$ cat config.mk
export PLATFORM = ihp-sg13g2
export DESIGN_NAME = spi_led_host
export DESIGN_NICKNAME = d
export VERILOG_FILES = /design/src/rtl/spi_led_host.sv
export SDC_FILE = /design/constraint.sdc
export NUM_CORES = 1
export LEC_CHECK = 0
export BUFFER_PORTS_ARGS = -buffer_cell sg13g2_buf_2
export CAP_MARGIN = 20
export CORE_MARGIN = 20
export CORE_UTILIZATION = 50
export CTS_BUF_LIST = sg13g2_buf_8
export DETAILED_ROUTE_END_ITERATION = 10
export GPL_ROUTABILITY_DRIVEN = 0
export PLACE_DENSITY = 0.76
export SKIP_LAST_GASP = 1
export SYNTH_ARGS = -nofsm -noshare
export SYNTH_HDL_FRONTEND = slang
export SYNTH_SLANG_ARGS = --single-unit
$ cat constraint.sdc
create_clock -name clk -period 3.3 [get_ports clk]
set_clock_uncertainty 0.1 [all_clocks]
set_input_delay 0.495 -clock clk [delete_from_list [all_inputs] [get_ports clk]]
set_output_delay 0.495 -clock clk [all_outputs]
set_load 0.02 [all_outputs]
$ cat src/rtl/spi_led_host.sv
// spi_led_host: SPI mode-0 host for the LED register peripheral.
// Runs one WIDTH-bit full-duplex transfer per explicit request, or auto-polls
// the peripheral when it raises read_needed and polling is enabled.
//
// state | meaning
// ------+----------------------------------------------------------------
// IDLE  | waiting for start, or for poll_en && read_needed
// SETUP | CS asserted, first MOSI bit presented, CLK_DIV cycles
// LOW   | spi_clk low, MOSI settling; MISO sampled on the last cycle
// HIGH  | spi_clk high; bit counter advances on exit
// HOLD  | spi_clk low after the last bit, CS still asserted
// GAP   | CS released, write_en still held so the peripheral commits
module spi_led_host #(
    parameter int WIDTH   = 8,
    parameter int CLK_DIV = 2
) (
    input  logic             clk,
    input  logic             reset,
    input  logic             start,
    input  logic             write,
    input  logic [WIDTH-1:0] tx_data,
    input  logic             poll_en,
    input  logic             read_needed,
    output logic             busy,
    output logic             done,
    output logic             polled,
    output logic [WIDTH-1:0] rx_data,
    output logic             spi_csn,
    output logic             spi_clk,
    output logic             spi_mosi,
    input  logic             spi_miso,
    output logic             spi_write_en
);

    localparam int CNT_W = $clog2(WIDTH + 1);
    localparam int DIV_W = (CLK_DIV > 1) ? $clog2(CLK_DIV) : 1;
    localparam logic [CNT_W-1:0] BITS_ALL = CNT_W'(WIDTH);
    localparam logic [DIV_W-1:0] DIV_LAST = DIV_W'(CLK_DIV - 1);

    typedef enum logic [2:0] {
        IDLE  = 3'd0,
        SETUP = 3'd1,
        LOW   = 3'd2,
        HIGH  = 3'd3,
        HOLD  = 3'd4,
        GAP   = 3'd5
    } state_t;

    state_t           state;
    logic [DIV_W-1:0] div_cnt;
    logic [CNT_W-1:0] bit_cnt;
    logic [CNT_W-1:0] bit_cnt_inc;
    logic [WIDTH-1:0] tx_sh;
    logic [WIDTH-1:0] rx_sh;
    logic             poll_flag;
    logic             phase_end;

    // Every non-idle phase lasts CLK_DIV cycles; the down-counter hits zero on its last cycle.
    assign phase_end   = (div_cnt == '0);
    // Saturating increment so the counter can never wrap past WIDTH.
    assign bit_cnt_inc = (bit_cnt == BITS_ALL) ? bit_cnt : bit_cnt + 1'b1;

    // Transfer sequencer: phase timing, shift registers and all registered outputs.
    always_ff @(posedge clk) begin
        if (reset) begin
            state        <= IDLE;
            div_cnt      <= '0;
            bit_cnt      <= '0;
            tx_sh        <= '0;
            rx_sh        <= '0;
            poll_flag    <= 1'b0;
            busy         <= 1'b0;
            done         <= 1'b0;
            polled       <= 1'b0;
            rx_data      <= '0;
            spi_csn      <= 1'b1;
            spi_clk      <= 1'b0;
            spi_mosi     <= 1'b0;
            spi_write_en <= 1'b0;
        end else begin
            done <= 1'b0;
            if (state != IDLE) begin
                div_cnt <= phase_end ? DIV_LAST : div_cnt - 1'b1;
            end
            case (state)
                IDLE: begin
                    if (start || (poll_en && read_needed)) begin
                        state   <= SETUP;
                        div_cnt <= DIV_LAST;
                        bit_cnt <= '0;
                        rx_sh   <= '0;
                        busy    <= 1'b1;
                        spi_csn <= 1'b0;
                        // tx_sh holds the bits still to be presented after the current one.
                        if (start) begin
                            tx_sh        <= tx_data >> 1;
                            spi_mosi     <= tx_data[0];
                            spi_write_en <= write;
                            poll_flag    <= 1'b0;
                        end else begin
                            tx_sh        <= '0;
                            spi_mosi     <= 1'b0;
                            spi_write_en <= 1'b0;
                            poll_flag    <= 1'b1;
                        end
                    end
                end
                SETUP: begin
                    if (phase_end) state <= LOW;
                end
                LOW: begin
                    if (phase_end) begin
                        // Sample before the rising edge: the peripheral shifts on the edge it sees.
                        rx_sh   <= {rx_sh[WIDTH-2:0], spi_miso};
                        spi_clk <= 1'b1;
                        state   <= HIGH;
                    end
                end
                HIGH: begin
                    if (phase_end) begin
                        spi_clk <= 1'b0;
                        bit_cnt <= bit_cnt_inc;
                        if (bit_cnt_inc < BITS_ALL) begin
                            spi_mosi <= tx_sh[0];
                            tx_sh    <= tx_sh >> 1;
                            state    <= LOW;
                        end else begin
                            state <= HOLD;
                        end
                    end
                end
                HOLD: begin
                    if (phase_end) begin
                        spi_csn <= 1'b1;
                        state   <= GAP;
                    end
                end
                GAP: begin
                    // The gap also lets read_needed settle low before IDLE looks at it again.
                    if (phase_end) begin
                        spi_write_en <= 1'b0;
                        done         <= 1'b1;
                        rx_data      <= rx_sh;
                        polled       <= poll_flag;
                        busy         <= 1'b0;
                        state        <= IDLE;
                    end
                end
                default: state <= IDLE;
            endcase
        end
    end

endmodule

# [Yosys cells after proc, flatten, opt, wreduce, memory -nomap -nowiden]
# Cells that the tools add are included.
[op_classes] bitwise_logic=2 n_addsub=2 eq_ne=13 reduce_logical=19 order_cmp=1 n_mux=41
[op_table] operator="2-to-1 mux 8 bit" count=5
[op_table] operator="case mux 8 bit (2 select lines)" count=2
[op_table] operator="2-to-1 mux 3 bit" count=7
[op_table] operator="case mux 3 bit (6 select lines)" count=1
[op_table] operator="2-to-1 mux 1 bit" count=16
[op_table] operator="AND reduction 3 bit" count=5
[op_table] operator="inequality test 2 bit (second input constant)" count=7
[op_table] operator="2-to-1 mux 4 bit" count=3
[op_table] operator="case mux 1 bit (2 select lines)" count=5
[op_table] operator="nonzero test 2 bit" count=5
[op_table] operator="case mux 4 bit (2 select lines)" count=1
[op_table] operator="2-to-1 mux 7 bit" count=1
[op_table] operator="== test 3 x 2 -> 1 bit (second input constant)" count=2
[op_table] operator="== test 3 bit (second input constant)" count=2
[op_table] operator="AND reduction 6 bit" count=1
[op_table] operator="adder 4 x 1 -> 4 bit (second input constant)" count=1
[op_table] operator="== test 4 bit (second input constant)" count=1
[op_table] operator="< comparator 4 bit (second input constant)" count=1
[op_table] operator="AND reduction 2 bit" count=2
[op_table] operator="AND reduction 4 bit" count=1
[op_table] operator="== test 3 x 1 -> 1 bit (second input constant)" count=1
[op_table] operator="logical NOT 3 bit" count=1
[op_table] operator="nonzero test 3 bit" count=1
[op_table] operator="inverter 1 bit" count=2
[op_table] operator="4 further kinds" count=4
[totals] register_bits=40 word_cells=92 input_bits=15 out_inout_bits=15

# [Longest topological paths before layout]
# Gate-level depths: netlist of run 1.
[logic_depth] ltp_word=6 ltp_mapped=7 depth_no_buf=4

# [Worst setup path after synthesis of run 1]
# OpenSTA, ideal clock, no wires.
[synth_path] path_kind="input port to flip-flop" start="input port read_needed" end="register spi_mosi" path_buffers=2 arrival_time_ns=1.160 stages=6 setup_ns=0.122 t_required_ns=3.078 setup_slack_ns=1.918 path_cell_list="a21o_1 > a22oi_1 > buf_4 > a21o_1 > buf_8 > mux2_1"
[synth_via] elab_chain_len=4
[synth_rtl] item="start, declared" line="23" source="input logic read_needed,"
[synth_rtl] item="logical AND 1 bit" line="87" source="if (start || (poll_en && read_needed)) begin"
[synth_rtl] item="logical OR 1 bit" line="87"
[synth_rtl] item="inequality test 2 bit (no source line)"
[synth_rtl] item="AND reduction 4 bit (no source line)"
[synth_rtl] item="end signal, assigned" line="97" source="spi_mosi <= tx_data[0];"
[synth_rtl] item="end signal, assigned" line="124" source="spi_mosi <= tx_sh[0];"
[synth_rtl] item="end, declared" line="30" source="output logic spi_mosi,"
# No other way between the ends.
# A chain may end at the register's enable or synchronous reset.

# [Final worst setup path of run 1]
[layout_path] start="input port start" end="register tx_sh[5]"
[layout_via] elab_chain_len=3 elab_cells_between_ends=6 cone_classes="1 x eq/ne; 3 x mux; 2 x reduce/logical"
[layout_rtl] item="start, declared" line="19" source="input logic start,"
[layout_rtl] item="2-to-1 mux 7 bit / logical OR 1 bit (equally long branches)" line="95, 87"
[layout_rtl] item="2-to-1 mux 8 bit / inequality test 2 bit (equally long branches)"
[layout_rtl] item="case mux 8 bit (2 select lines) / AND reduction 4 bit (equally long branches)"
[layout_rtl] item="end signal, assigned" line="96" source="tx_sh <= tx_data >> 1;"
[layout_rtl] item="end signal, assigned" line="125" source="tx_sh <= tx_sh >> 1;"
[layout_rtl] item="end, declared" line="53" source="logic [WIDTH-1:0] tx_sh;"
# Several ways; a longest one is shown, not always the timed one. The select of a mux whose other input is x is not followed.

==> impl_metrics.tcl, run 1 <==
set metrics [dict create \
    io_pins 30 \
    worst_pin_slew_ns 0.361 \
    clock_sinks 39 \
    groute.usage.overall_pct 5.48 \
    port-buffer-count 29 \
    finalPower_mw 1.09 \
    worst_hold_path_type "reg2reg" \
    stdcell_area_sq_um 4200 \
    crit-reg2reg-capture "tx_sh[5]$_SDFFE_PP0P_" \
    route.vias.total 1551 \
    syn_area_sq_um 3500 \
    wl_metal3_microns 2490 \
    drt-wirelength-per-cell_microns 20.4 \
    drv_fanout 0 \
    period_share_pct 47.1 \
    buffers_inverters_on_critical_path 1 \
    cts.clk_slew.worst_paths_ns 0.03 \
    dp_slack_ns 1.57 \
    cts-root-to-sink-buffers 2 \
    syn2layout_area_growth_pct 20.2 \
    yosysTopAreaCell "dfrbpq_1" \
    rsz0062_at_grt "false" \
    total_leakage_power_nw 167 \
    cts.repair_timing.setup_buffer_count 0 \
    holdBufCountCts 0 \
    drv.max_cap_violation_count 0 \
    result_of_the_run "complete, no violations" \
    cts_htree_levels 3 \
    power-per-cell-area_nw_per_um2 260 \
    postSynthCellCount 206 \
    timing.critical_path.fanout_max 8 \
    core_area_sq_um 6590 \
    die_h_microns 124 \
    die_x_microns 124 \
    detail-route-antenna-nets 0 \
    r2r_cell_count 4 \
    final-setup-viol-count 0 \
    drc_marker_count_from_the_first_detailed_route_iteration 46 \
    crit_path_cell_trace "buf_2 > a21o_1 > a22oi_1 > a21o_1 > mux2_1" \
    library_cell_appearing_most_often_on_the_critical_path "a21o_1" \
    diodes 0 \
    tns_setup_ns 0 \
    final-max-slew-violation-count 0 \
    antenna_found_initial 0 \
    final_core_util_pct 63.7 \
    timing.final.crit_period_ns 1.55 \
    tritoncts "built" \
    stdcell_count 282 \
    clock_latency_on_the_worst_skew_pair_ns 0.17 \
    die_outline_area_sq_um 15300 \
    final_layout_size_suffix_gt1_share_pct 14.2 \
    drt-vias-per-instance 5.50 \
    cts-buffers-inserted 9 \
    floorplan_row_count 21 \
    timing.rr.start "state[2]$_SDFFE_PP0P_" \
    inst_count_dp 272 \
    critPathSlowestCell "a21o_1" \
    sequential_cell_area_fraction_in_the_yosys_report_pct 54.7 \
    tapCellCount 0 \
    worst_hold_path.endpoint "rx_data[7]$_SDFFE_PP0P_" \
    firstDrtPassIters 4 \
    synthesis.area_per_instance_sq_um 17.0 \
    hold-path-cell-count 2 \
    total_of_flip_flops_plus_latches_after_synthesis 39 \
    ctsResizeCount 0 \
    grt_first_pass_wirelength_microns 9480 \
    crit_path_end_kind "register" \
    wirelength_metal2_microns 3130 \
    hpwlAfterDp_microns 4420 \
    worstSetupPathType "in2reg" \
    cpLargestDelayFamily "compound AO/OA/AOI/OAI gates" \
    hold_path_startpoint "rx_data[7]$_SDFFE_PP0P_" \
    cts.root.buffer_cell "buf_8" \
    slew-limit-headroom_pct 85.6 \
    setup.reg_to_reg.worst_slack_ns 1.81 \
    netlist_top_cells_area "dfrbpq_1 55%, a21oi_1 7.0%, nand2_1 5.2%" \
    cp-start-kind "primary input" \
    max_freq_mhz 643 \
    fillerInstances 355 \
    whs_ns 0.194 \
    worstPathArrival_ns 1.50 \
    postLayoutSetupSlackWorst_ns 1.75 \
    route.final.wire_length_microns 5750 \
    mostFrequentLayoutCells "39 x dfrbpq_1, 39 x tiehi, 29 x buf_2" \
    dr_wl_metal4_microns 126 \
    power.ir.vdd_worst_mv 2.81 \
    crit_required_ns 3.25 \
    gr-total-overflow 0 \
    finalHoldViolations 0 \
    start_util_pct 53.0 \
    num-nets-final 298 \
    route.detailed.drc 0 \
    first_global_vias 1585 \
    number_of_warnings_reported_in_the_yosys_synthesis_log 1 \
    largest_net_degree_at_the_start_of_global_routing 9 \
    cpPeakStageDelay_ns 0.29 \
    post-synth-top-area-fraction_pct 54.7 \
    placed_area_sq_um 3980 \
    netlist-cell-type-count 28 \
]
how the worst max path moves through the flow:
stage	from	to	slack, ns	cells after the start
3_5_place_dp	start	tx_sh[5]$_SDFFE_PP0P_	1.57	5
3_3_place_gp	start	spi_mosi$_SDFFE_PP0P_	1.61	5
6_report	start	tx_sh[5]$_SDFFE_PP0P_	1.75	5
4_1_cts	start	tx_sh[5]$_SDFFE_PP0P_	1.74	5
5_1_grt	state[2]$_SDFFE_PP0P_	tx_sh[5]$_SDFFE_PP0P_	1.68	4
2_1_floorplan	read_needed	spi_mosi$_SDFFE_PP0P_	1.92	6
synthesized netlist by cell type (all sizes together):
master  number
and3         1
mux2         8
a21oi       27
dfrbpq      39
nor3         3
nand4        1
nand2       25
a21o         2
nor4         2
a22oi       10
and2         3
nand3b       2
xnor2        1
nand2b       3
o21ai        3
a221oi       2
inv          7
tiehi        1
nor2        15
or3          4
buf         16
nand3       19
nor2b       12
per-layer routing:
metal   part of all wire (%)  global-route usage [%]  vias to the layer above
Metal2                    55                    14.3                      674
Metal5                     0                       0                        -
Metal4                   2.2                       0                        0
Metal1                     -                       -                      853
Metal3                    43                    8.34                       24
cell type report:
type                    count  area (sq um)  share of cell area [%]
tie cells                  39           283                    6.74
flip-flops and latches     39          1910                    45.5
clock buffers               9           212                    5.05
multi-input cells         143          1380                    32.9
clock inverters             1          5.44                   0.130
inverters                   7          38.1                   0.907
repair buffers             44           372                    8.85
kinds of logic after synthesis:
logic type / after synthesis / share of synthesized area, %
AND/OR/NAND/NOR: 90 / 22.5
multiplexers: 8 / 4.15
flip-flops: 39 / 54.7
AO/OA/AOI/OAI: 44 / 12.4
buffers and inverters: 23 / 5.66
XOR/XNOR: 1 / 0.415
other: 1 / 0.208
worst reg2reg max path: stages (launching register included):
cell and delay, ns:
dfrbpq_1 0.23, nor2b_1 0.27, a22oi_1 0.29, a21o_1 0.30
mux2_1 0.18
report_power, final:
part           switching, mW  internal [mW]
logic                 0.0588         0.0392
clock network          0.117          0.201
registers            0.00924          0.666
state kept, by name (all words and copies together), names as in the netlist, 3 cells and up:
register / flops
tx_sh: 7
state: 3
bit_cnt: 4
rx_sh: 8
rx_data: 8
Power figures use the tool's default switching activity.
==> inputs of run 2 (changes only) <==
==> constraint.sdc (replaced) <==
create_clock -name clk -period 1.5 [get_ports clk]
set_clock_uncertainty 0.1 [all_clocks]
set_input_delay 0.225 -clock clk [delete_from_list [all_inputs] [get_ports clk]]
set_output_delay 0.225 -clock clk [all_outputs]
set_load 0.02 [all_outputs]
==> impl_metrics.tcl, run 2 (synthesis results as in run 1) <==
set metrics [dict create \
    hpwlAfterDp_microns 4590 \
    die_outline_area_sq_um 15300 \
    antenna_found_initial 0 \
    crit_path_end_kind "register" \
    grt_first_pass_wirelength_microns 9730 \
    worst_hold_path_type "in2reg" \
    cts.clk_slew.worst_paths_ns 0.03 \
    drt-vias-per-instance 5.56 \
    timing.final.crit_period_ns 1.29 \
    power-per-cell-area_nw_per_um2 572 \
    drc_marker_count_from_the_first_detailed_route_iteration 53 \
    cts-root-to-sink-buffers 2 \
    tns_setup_ns 0 \
    rsz0062_at_grt "false" \
    timing.critical_path.fanout_max 8 \
    mostFrequentLayoutCells "39 x dfrbpq_1, 39 x tiehi, 29 x buf_2" \
    floorplan_row_count 21 \
    start_util_pct 53.0 \
    worstSetupPathType "reg2reg" \
    die_x_microns 124 \
    detail-route-antenna-nets 0 \
    cp-start-kind "register" \
    die_h_microns 124 \
    period_share_pct 86.1 \
    tapCellCount 0 \
    drt-wirelength-per-cell_microns 20.7 \
    ctsResizeCount 0 \
    syn2layout_area_growth_pct 20.4 \
    reg_top3 "rx_data (8), rx_sh (8), tx_sh (7)" \
    clock_sinks 39 \
    firstDrtPassIters 4 \
    cts.repair_timing.setup_buffer_count 0 \
    drv_fanout 0 \
    tritoncts "built" \
    final-max-slew-violation-count 0 \
    result_of_the_run "complete, no violations" \
    route.detailed.drc 0 \
    holdBufCountCts 0 \
    io_pins 30 \
    max_freq_mhz 774 \
    num-nets-final 299 \
    final_core_util_pct 63.9 \
    fillerInstances 353 \
    slew-limit-headroom_pct 85.1 \
    worst_pin_slew_ns 0.372 \
    cpPeakStageDelay_ns 0.26 \
    worstPathArrival_ns 1.24 \
    stdcell_area_sq_um 4210 \
    drv.max_cap_violation_count 0 \
    largest_net_degree_at_the_start_of_global_routing 9 \
    final_layout_size_suffix_gt1_share_pct 14.1 \
    port-buffer-count 29 \
    route.vias.total 1574 \
    diodes 0 \
    placed_area_sq_um 3990 \
    buffers_inverters_on_critical_path 1 \
    crit_required_ns 1.45 \
    first_global_vias 1648 \
    final-setup-viol-count 0 \
    core_area_sq_um 6590 \
    gr-total-overflow 0 \
    groute.usage.overall_pct 5.52 \
    crit_path_cell_trace "nor2b_1 > buf_1 > nand3_1 > a21oi_1 > mux2_1" \
    cts.root.buffer_cell "buf_8" \
    total_leakage_power_nw 167 \
    route.final.wire_length_microns 5850 \
    cts_htree_levels 3 \
    power.ir.vdd_worst_mv 7.60 \
    critPathSlowestCell "dfrbpq_1" \
    cpLargestDelayFamily "simple AND/OR/NAND/NOR gates" \
    cts-buffers-inserted 9 \
    clock_latency_on_the_worst_skew_pair_ns 0.17 \
    finalHoldViolations 0 \
]
==> run 2: cell count changes in the layout (fill, tap and decap cells not counted) <==
cell	before	now
buf_1	15	16
==> run 2: final cells by class <==
type                    count  area (sq um)  share of cell area, %
tie cells                  39           283                   6.72
inverters                   7          38.1                  0.905
clock buffers               9           212                   5.04
repair buffers             45           379                   9.01
multi-input cells         143          1380                   32.8
flip-flops and latches     39          1910                   45.4
clock inverters             1          5.44                  0.129
==> run 2: power by group <==
part	internal [mW]	switching, mW	total [mW]
registers	1.47	0.0236	1.49
clock network	0.442	0.259	0.701
logic	0.0876	0.129	0.217
==> run 2: layer usage <==
metal / vias up / track usage, % / routed length [microns]
Metal3: 41 / 8.80 / 2560
Metal1: 856 / - / -
Metal5: - / 0 / 0
Metal2: 677 / 13.9 / 3120
Metal4: 0 / 0.0612 / 163
==> run 2: final timing paths <==
kind / slack [ns] / startpoint / to / cells after the start
worst min register to register: 0.19 / poll_flag$_SDFFE_PP0P_ / polled$_SDFFE_PP0P_ / 2
worst min-delay path: 0.11 / reset / bit_cnt[1]$_SDFFE_PP0P_ / 2
worst max register to register: 0.21 / state[1]$_SDFFE_PP0P_ / tx_sh[0]$_SDFFE_PP0P_ / 5
worst max-delay path: 0.21 / state[1]$_SDFFE_PP0P_ / tx_sh[0]$_SDFFE_PP0P_ / 5
==> run 2: per-stage QoR <==
stage | total power, mW | cells | hold slack, ns | setup slack (ns)
after floorplan | 1.67 | 244 | 0.173 | 0.377
after global placement | 1.71 | 273 | 0.182 | 0.241
after detailed placement | 1.72 | 273 | 0.186 | 0.212
after CTS | 2.42 | 283 | 0.111 | 0.200
after global routing | 2.49 | 283 | 0.116 | 0.105
final | 2.41 | 283 | 0.115 | 0.208
==> inputs of run 3 (changes only) <==
--- a/config.mk
+++ b/config.mk
@@ -13,6 +13,7 @@
 export DETAILED_ROUTE_END_ITERATION = 10
 export GPL_ROUTABILITY_DRIVEN = 0
 export PLACE_DENSITY = 0.76
+export RECOVER_POWER = 100
 export SKIP_LAST_GASP = 1
 export SYNTH_ARGS = -nofsm -noshare
 export SYNTH_HDL_FRONTEND = slang
==> impl_metrics.tcl, run 3 (synthesis results as in run 1) <==
set metrics [dict create \
    result_of_the_run "complete, no violations" \
    port-buffer-count 29 \
    cts.root.buffer_cell "buf_8" \
    route.vias.total 1557 \
    worst_hold_path_type "in2reg" \
    route.detailed.drc 0 \
    cts_htree_levels 3 \
    die_h_microns 124 \
    timing.final.crit_period_ns 1.30 \
    antenna_found_initial 0 \
    period_share_pct 86.5 \
    firstDrtPassIters 4 \
    drt-wirelength-per-cell_microns 20.7 \
    placed_area_sq_um 3990 \
    clock_sinks 39 \
    start_util_pct 53.0 \
    finalHoldViolations 0 \
    drv_fanout 0 \
    mostFrequentLayoutCells "39 x dfrbpq_1, 39 x tiehi, 31 x buf_1" \
    final-max-slew-violation-count 0 \
    final_core_util_pct 63.4 \
    route.final.wire_length_microns 5860 \
    worst_pin_slew_ns 0.370 \
    crit_path_end_kind "register" \
    whs_ns 0.116 \
    diodes 0 \
    die_outline_area_sq_um 15300 \
    grt_first_pass_wirelength_microns 9730 \
    detail-route-antenna-nets 0 \
    stdcell_count 283 \
    cp-start-kind "register" \
    floorplan_row_count 21 \
    num-nets-final 299 \
    worstSetupPathType "reg2reg" \
    tns_setup_ns 0 \
    drv.max_cap_violation_count 0 \
    final-setup-viol-count 0 \
    finalPower_mw 2.40 \
    core_area_sq_um 6590 \
    tritoncts "built" \
    tapCellCount 0 \
    drt-vias-per-instance 5.50 \
    worstPathArrival_ns 1.24 \
    groute.usage.overall_pct 5.52 \
    gr-total-overflow 0 \
    clock_latency_on_the_worst_skew_pair_ns 0.17 \
    slew-limit-headroom_pct 85.2 \
    cts.clk_slew.worst_paths_ns 0.03 \
    pwr-share-seq_pct 62.0 \
    cts.repair_timing.setup_buffer_count 0 \
    first_global_vias 1648 \
    rsz0062_at_grt "false" \
    power_switching_uw 410 \
    inst_count_dp 273 \
    timing.critical_path.fanout_max 8 \
    reg_top3 "rx_data (8), rx_sh (8), tx_sh (7)" \
    total_leakage_power_nw 167 \
    ctsResizeCount 0 \
    holdBufCountCts 0 \
    crit_required_ns 1.45 \
    io_pins 30 \
    fillerInstances 357 \
    largest_net_degree_at_the_start_of_global_routing 9 \
    stdcell_area_sq_um 4180 \
    power.ir.vdd_worst_mv 6.16 \
    max_freq_mhz 771 \
    cts-root-to-sink-buffers 2 \
    final_layout_size_suffix_gt1_share_pct 8.48 \
    internal_power_mw 1.99 \
    power_frac_comb_pct 8.9 \
    syn2layout_area_growth_pct 19.5 \
    hpwlAfterDp_microns 4590 \
    cts-buffers-inserted 9 \
    die_x_microns 124 \
    clockPowerShare_pct 29.1 \
    drc_marker_count_from_the_first_detailed_route_iteration 55 \
    postLayoutSetupSlackWorst_ns 0.203 \
    power_switching_share_pct 17.1 \
    power-per-cell-area_nw_per_um2 575 \
    dp_slack_ns 0.212 \
]
==> run 3: final cells by class <==
class | count | area (sq um) | area share [%]
clock buffer | 9 | 212 | 5.08
clock inverter | 1 | 5.44 | 0.130
inverter | 7 | 38.1 | 0.912
multi-input combinational | 143 | 1380 | 33.0
sequential | 39 | 1910 | 45.7
tie | 39 | 283 | 6.77
timing repair buffer | 45 | 352 | 8.42
==> run 3: per-layer routing <==
| layer | track usage, % | routed length [microns] | part of all wire, % | vias up |
|---|---|---|---|---|
| Metal2 | 13.9 | 3180 | 54 | 670 |
| Metal3 | 8.80 | 2550 | 44 | 31 |
| Metal5 | 0 | 0 | 0 | - |
| Metal4 | 0.0612 | 126 | 2.1 | 0 |
| Metal1 | - | - | - | 856 |
==> run 3: path summary, 6_finish.rpt <==
check	startpoint	end	slack [ns]	cells after the start
setup / recovery	state[2]$_SDFFE_PP0P_	spi_mosi$_SDFFE_PP0P_	0.20	4
hold / removal	reset	bit_cnt[1]$_SDFFE_PP0P_	0.12	2
setup reg to reg	state[2]$_SDFFE_PP0P_	spi_mosi$_SDFFE_PP0P_	0.20	4
hold reg to reg	poll_flag$_SDFFE_PP0P_	polled$_SDFFE_PP0P_	0.19	2
==> run 3: power groups by stage <==
stage | clock (mW) | combinational, mW | sequential (mW)
6_report | 0.699 | 0.213 | 1.49
5_1_grt | 0.756 | 0.236 | 1.49
4_1_cts | 0.713 | 0.215 | 1.49
3_5_place_dp | 0 | 0.214 | 1.50
3_3_place_gp | 0 | 0.210 | 1.50
2_1_floorplan | 0 | 0.174 | 1.50
==> run 3: critical path, stage by stage (launching register included) <==
cell and delay [ns]:
dfrbpq_1 0.25, nand2b_1 0.13, nor2_1 0.18, a21o_1 0.31
mux2_1 0.21
